===== config.mk =====
export PLATFORM = ihp-sg13g2
export DESIGN_NAME = mem_port_arbiter
export DESIGN_NICKNAME = d
export VERILOG_FILES = /design/src/rtl/mem_arb_pkg.sv /design/src/rtl/arb_prio_sel.sv /design/src/rtl/mem_port_arbiter.sv
export SDC_FILE = /design/constraint.sdc
export NUM_CORES = 1
export LEC_CHECK = 0
export BUFFER_PORTS_ARGS = -buffer_cell sg13g2_buf_2
export CAP_MARGIN = 0
export CORE_UTILIZATION = 45
export DETAILED_ROUTE_END_ITERATION = 10
export PLACE_DENSITY = 0.82
export SLEW_MARGIN = 25
export SYNTH_ARGS = -nofsm -noshare
export SYNTH_HDL_FRONTEND = slang
export SYNTH_HIERARCHICAL = 1
export SYNTH_SLANG_ARGS = --single-unit

===== constraint.sdc =====
create_clock -name clk -period 1.45 [get_ports clk]
set_input_delay 0.29 -clock clk [delete_from_list [all_inputs] [get_ports clk]]
set_output_delay 0.29 -clock clk [all_outputs]
set_load 0.02 [all_outputs]

===== src/rtl/mem_arb_pkg.sv =====
// Shared types for the unified-memory port arbiter: FSM states, owner and size codes.
// Used by mem_port_arbiter and arb_prio_sel.
package mem_arb_pkg;

  localparam int unsigned DW = 32;

  typedef enum logic [1:0] {
    ST_IDLE  = 2'd0,
    ST_ISSUE = 2'd1,
    ST_WAIT  = 2'd2,
    ST_RESP  = 2'd3
  } state_t;

  typedef enum logic {
    OWN_IF = 1'b0,
    OWN_LS = 1'b1
  } owner_t;

  typedef enum logic [1:0] {
    SZ_B = 2'd0,
    SZ_H = 2'd1,
    SZ_W = 2'd2
  } size_t;

  // Command captured at the grant edge; the address lives beside it because its width is a parameter.
  typedef struct packed {
    owner_t          owner;
    logic            we;
    logic [1:0]      size;
    logic [DW-1:0]   wdata;
  } cmd_t;

  // Latency counter width; never zero even when no WAIT state is used.
  function automatic int unsigned cnt_width(input int unsigned lat);
    return (lat > 2) ? $clog2(lat) : 1;
  endfunction

endpackage


===== src/rtl/arb_prio_sel.sv =====
// Combinational LS-priority grant select with an IF anti-starvation streak counter.
module arb_prio_sel
  import mem_arb_pkg::*;
#(
  parameter int unsigned MAX_STREAK = 4
) (
  input  logic clk,
  input  logic rst,
  input  logic grant_ok,
  input  logic halt,
  input  logic if_req,
  input  logic ls_req,
  output logic if_gnt_c,
  output logic ls_gnt_c
);

  localparam int unsigned SW = $clog2(MAX_STREAK + 1);

  logic [SW-1:0] streak_q;
  logic          force_if;
  logic          if_win;

  assign force_if = (streak_q == SW'(MAX_STREAK));
  // IF wins when LS is absent or LS has starved it long enough; halt overrides both.
  assign if_win   = if_req && !halt && (!ls_req || force_if);
  assign if_gnt_c = grant_ok && if_win;
  assign ls_gnt_c = grant_ok && ls_req && !if_win;

  always_ff @(posedge clk or negedge rst) begin
    if (!rst) begin
      streak_q <= '0;
    end else if (!if_req || if_gnt_c) begin
      streak_q <= '0;
    end else if (ls_gnt_c && !force_if) begin
      streak_q <= streak_q + SW'(1);
    end
  end

endmodule


===== src/rtl/mem_port_arbiter.sv =====
// Shares one single-ported memory between instruction fetch and load/store with fixed latency.
// Optional grant statistics counters are enabled by defining MEM_ARB_STATS_EN.
module mem_port_arbiter
  import mem_arb_pkg::*;
#(
  parameter int unsigned MEM_LAT    = 1,
  parameter int unsigned MAX_STREAK = 4,
  parameter int unsigned AW         = 32
) (
  input  logic          clk,
  input  logic          rst,
  input  logic          halt,
  input  logic          if_req,
  input  logic [AW-1:0] if_addr,
  output logic          if_gnt,
  output logic          if_rvalid,
  output logic [DW-1:0] if_rdata,
  input  logic          ls_req,
  input  logic          ls_we,
  input  logic [1:0]    ls_size,
  input  logic [AW-1:0] ls_addr,
  input  logic [DW-1:0] ls_wdata,
  output logic          ls_gnt,
  output logic          ls_rvalid,
  output logic [DW-1:0] ls_rdata,
  output logic          mem_en,
  output logic          mem_we,
  output logic [1:0]    mem_size,
  output logic [AW-1:0] mem_addr,
  output logic [DW-1:0] mem_wdata,
  input  logic [DW-1:0] mem_rdata,
  output logic          idle
`ifdef MEM_ARB_STATS_EN
  ,
  output logic [31:0]   if_grant_cnt,
  output logic [31:0]   ls_grant_cnt
`endif
);

  localparam int unsigned CW        = cnt_width(MEM_LAT);
  localparam int unsigned WAIT_LAST = (MEM_LAT > 1) ? (MEM_LAT - 2) : 0;

  state_t        state_q, state_d;
  logic [CW-1:0] cnt_q, cnt_d;
  cmd_t          cmd_q, cmd_d;
  logic [AW-1:0] addr_q, addr_d;
  logic          grant_ok;

  assign grant_ok = (state_q == ST_IDLE) || (state_q == ST_RESP);

  arb_prio_sel #(
    .MAX_STREAK (MAX_STREAK)
  ) u_sel (
    .clk      (clk),
    .rst      (rst),
    .grant_ok (grant_ok),
    .halt     (halt),
    .if_req   (if_req),
    .ls_req   (ls_req),
    .if_gnt_c (if_gnt),
    .ls_gnt_c (ls_gnt)
  );

  always_ff @(posedge clk or negedge rst) begin
    if (!rst) begin
      state_q <= ST_IDLE;
      cnt_q   <= '0;
      cmd_q   <= '0;
      addr_q  <= '0;
    end else begin
      state_q <= state_d;
      cnt_q   <= cnt_d;
      cmd_q   <= cmd_d;
      addr_q  <= addr_d;
    end
  end

  // Next state, latency count and command capture at the grant edge.
  always_comb begin
    state_d = state_q;
    cnt_d   = cnt_q;
    cmd_d   = cmd_q;
    addr_d  = addr_q;
    unique case (state_q)
      ST_IDLE, ST_RESP: begin
        if (if_gnt) begin
          cmd_d   = '{owner: OWN_IF, we: 1'b0, size: SZ_W, wdata: '0};
          addr_d  = if_addr;
          state_d = ST_ISSUE;
        end else if (ls_gnt) begin
          cmd_d   = '{owner: OWN_LS, we: ls_we, size: ls_size, wdata: ls_wdata};
          addr_d  = ls_addr;
          state_d = ST_ISSUE;
        end else begin
          state_d = ST_IDLE;
        end
      end
      ST_ISSUE: begin
        cnt_d   = '0;
        state_d = (MEM_LAT > 1) ? ST_WAIT : ST_RESP;
      end
      ST_WAIT: begin
        if (cnt_q == CW'(WAIT_LAST)) begin
          state_d = ST_RESP;
        end else begin
          cnt_d = cnt_q + CW'(1);
        end
      end
      default: state_d = ST_IDLE;
    endcase
  end

  // RESP is the cycle mem_rdata is valid; capture it and pulse the owner's rvalid next cycle.
  always_ff @(posedge clk or negedge rst) begin
    if (!rst) begin
      if_rvalid <= 1'b0;
      ls_rvalid <= 1'b0;
      if_rdata  <= '0;
      ls_rdata  <= '0;
    end else begin
      if_rvalid <= (state_q == ST_RESP) && (cmd_q.owner == OWN_IF);
      ls_rvalid <= (state_q == ST_RESP) && (cmd_q.owner == OWN_LS);
      if (state_q == ST_RESP) begin
        if (cmd_q.owner == OWN_IF) begin
          if_rdata <= mem_rdata;
        end else begin
          ls_rdata <= cmd_q.we ? '0 : mem_rdata;
        end
      end
    end
  end

  assign mem_en    = (state_q == ST_ISSUE);
  assign mem_we    = cmd_q.we;
  assign mem_size  = cmd_q.size;
  assign mem_addr  = addr_q;
  assign mem_wdata = cmd_q.wdata;
  assign idle      = (state_q == ST_IDLE);

`ifdef MEM_ARB_STATS_EN
  always_ff @(posedge clk or negedge rst) begin
    if (!rst) begin
      if_grant_cnt <= '0;
      ls_grant_cnt <= '0;
    end else begin
      if (if_gnt) if_grant_cnt <= if_grant_cnt + 32'd1;
      if (ls_gnt) ls_grant_cnt <= ls_grant_cnt + 32'd1;
    end
  end
`endif

endmodule


==> reports/results.txt <==
Outcome - finished with violations
Failing checks - fanout limit
Placed inst area - 13810 um2
Initial antenna violation count - 0
Die height - 194 um
GR Layer Usage Metal4 - 0%
Post-Syn Area - 11380 um2
Minimum clock period - 1.436 ns
CTS Buf Count - 49
GR Util All Layers - 9.014%
Yosys reg bits - 139
Via/cell ratio - 5.391
Die width - 194 um
Final Cell Area - 15620 um2
Final hold violation count - 0
Layout cell share with drive strength beyond 1 - 42.58%
Routed wire per std cell - 30.25 um
Drt drc - 0
Synth-to-layout area growth - 37.32%
Num Clock Sinks - 139
RSZ-0062 raised after global routing - yes
Initial Util - 46.34%
Worst IR Drop VDD - 9.460 mV
# diodes - 0
Number of global-route vias before repair - 5252
Cts hold-fix bufs - 0
Slew margin rel. - 90.87%
Metal2 Wirelength - 12470 um
Die area - 37640 um2
Nets - 989
Row cnt - 41
H-tree levels - 5
Max clock buf depth - 3
Slowest stage cell, crit path - and3_2
Leakage - 0.7075 uW
Max-fanout violation count - 1
Post-DP HPWL - 20220 um
First-pass GRT wire length - 38060 um
WL Metal3 - 13410 um
Layout Skew - 0.006270 ns
Sum of negative setup slack - 0 ns
Gr busiest metal - Metal2
Post-synthesis cell count - 503
Crit path cell chain - nand2b_2 -> o21ai_1 -> and3_2 -> buf_8 -> buf_16 -> buf_16
Clock Latency Late Sink - 0.36 ns
# Max-Cap Violations - 0
Power per cell area - 1220 nW/um2
DR WL Metal4 - 138 um
GR Metal3 Demand/Resource - 16.67%
Syn Nets - 639
Pre-antenna DRT Iters - 4
Max Transition Viols Final - 0
Seq/Total Area, Yosys - 59.86%
CP max FO - 6
Pre-CTS setup slack - 0.00001477 ns
Most used flip-flop cell after synthesis - dfrbpq_1
Mean Syn Cell Area - 22.62 um2
CP bufs+invs - 3
IO Count - 273
ANT nets after route - 0
Worst Tran Pin Value - 0.2288 ns
Worst Path Required - 1.16 ns
Worst min path class - primary input to register
Final setup viols - 0
Post-Route Hold Slack - 0.1180 ns
Initial detailed-routing violation count - 215
Final GP Congestion - 0.6311
Routed vias - 4647
CTS tree - built
Total wire length - 26080 um
Largest delay share family, worst path - simple AND/OR/NAND/NOR gates
Clock Tree Root - buf_8
Grt total ovfl - 0
Clock transition at path regs - 0.03 ns
Maximum clock rate - 696.6 MHz
Most frequent cell after synthesis - dfrbpq_1
Buffers on Ports - 272
Largest net degree at the start of global routing - 17
Top post-synthesis cells by area - dfrbpq_1, mux2_1, buf_1
Core ar. - 24550 um2
Crit end category - output pin
Most used cell, CP - buf_16
Post-route setup slack - 0.01449 ns
Fill cell count - 1130
Tcrit/Tclk final - 99.00%
Synth area leader - dfrbpq_1
GR Util Metal2 - 19.58%
Max incr delay on CP - 0.19 ns
CP Class - register to output pin
Synth cell types - 23
Tapcell Cnt - 0
Crit path arrival time - 1.15 ns
Finished Layout Cells - 862
Warnings, synthesis - 4
Critical path startpoint category - register
Cells after DPL - 788
Top cells by count, synth - dfrbpq_1, mux2_1, buf_1
Top cell type's share of synthesized area - 59.86%
[state kept, by name, indices dropped and copies added (netlist names)]
signal and cells:
cmd_q 1, mem_wdata 32, if_rdata 32, ls_rdata 32
state_q 2, u_sel/streak_q 3, mem_size 2, if_rvalid 1
ls_rvalid 1, mem_we 1, mem_addr 32
[per-layer routing]
layer	vias to the layer above	share of wire, %
Metal2	2091	48
Metal1	2503	-
Metal5	-	0.20
Metal4	6	0.53
Metal3	47	51
[power breakdown]
part / internal [uW] / switching, uW
clock: 3290 / 1380
combinational: 3050 / 2930
sequential: 7770 / 640
[per-stage QoR]
step                      total power (uW)  utilization [%]
after floorplan                      12330                -
after global placement               14100            56.22
after detailed placement             14220            56.25
after CTS                            19060            63.20
after global routing                 19870            63.64
final                                19060            63.64
[cell usage in the layout, fill, tap and decap left out, drive strengths merged, types with 2 or more instances in the layout]
cell	netlist	final
buf	66	414
dfrbpq	139	139
mux2	131	131
nor2b	37	37
o21ai	36	36
nand2	35	35
nand2b	33	33
inv	5	16
a21oi	6	6
nor2	5	5
nand3	2	2
xor2	2	2
nand4	2	2
[cells by family after synthesis]
family | synth area share (%)
AO/OA/AOI/OAI | 3.349
flip-flops | 59.86
multiplexers | 21.00
XOR/XNOR | 0.3828
AND/OR/NAND/NOR | 8.836
buffers and inverters | 6.571
[worst reg2reg max path, delay by kind of cell, from the launching register on]
family,cells,stage delay (ns)
and+or+nand+nor,4,0.47
buffers and inverters,3,0.34
DFF,1,0.18
muxes,1,0.18
AOI/OAI and AO/OA,1,0.10
[final timing paths]
kind	cells after the start	endpoint	slack (ns)	from
worst min-delay path	3	ls_rdata[30]$_DFFE_PN0P_	0.12	mem_rdata[30]
worst min register to register	2	ls_rdata[10]$_DFFE_PN0P_	0.28	ls_rdata[10]$_DFFE_PN0P_
worst max-delay path	6	if_gnt	0.01	u_sel/streak_q[1]$_DFFE_PN0P_
max in group asynchronous	3	mem_addr[10]$_DFFE_PN0P_	0.79	rst
worst max register to register	9	mem_wdata[4]$_DFFE_PN0P_	0.06	u_sel/streak_q[1]$_DFFE_PN0P_
min in group asynchronous	1	mem_wdata[30]$_DFFE_PN0P_	0.18	rst
[final cells by class]
cell class	instances	area [um2]	share of cell area, %
clock buffers	49	1504	9.628
flip-flops and latches	139	6815	43.62
repair buffers	365	3387	21.68
inverters	5	27.22	0.1742
multi-input cells	293	3828	24.51
clock inverters	11	59.88	0.3833
[timing repair]
item | 4_1_cts | 5_1_grt
endpoints found under the hold margin | 0 | 0
pin swaps | 2 | 2
setup buffers | 7 | 7
resized for setup | 12 | 14
endpoints found under the setup margin | 2 | 63
Note: power is estimated with default switching activity, not from simulation.
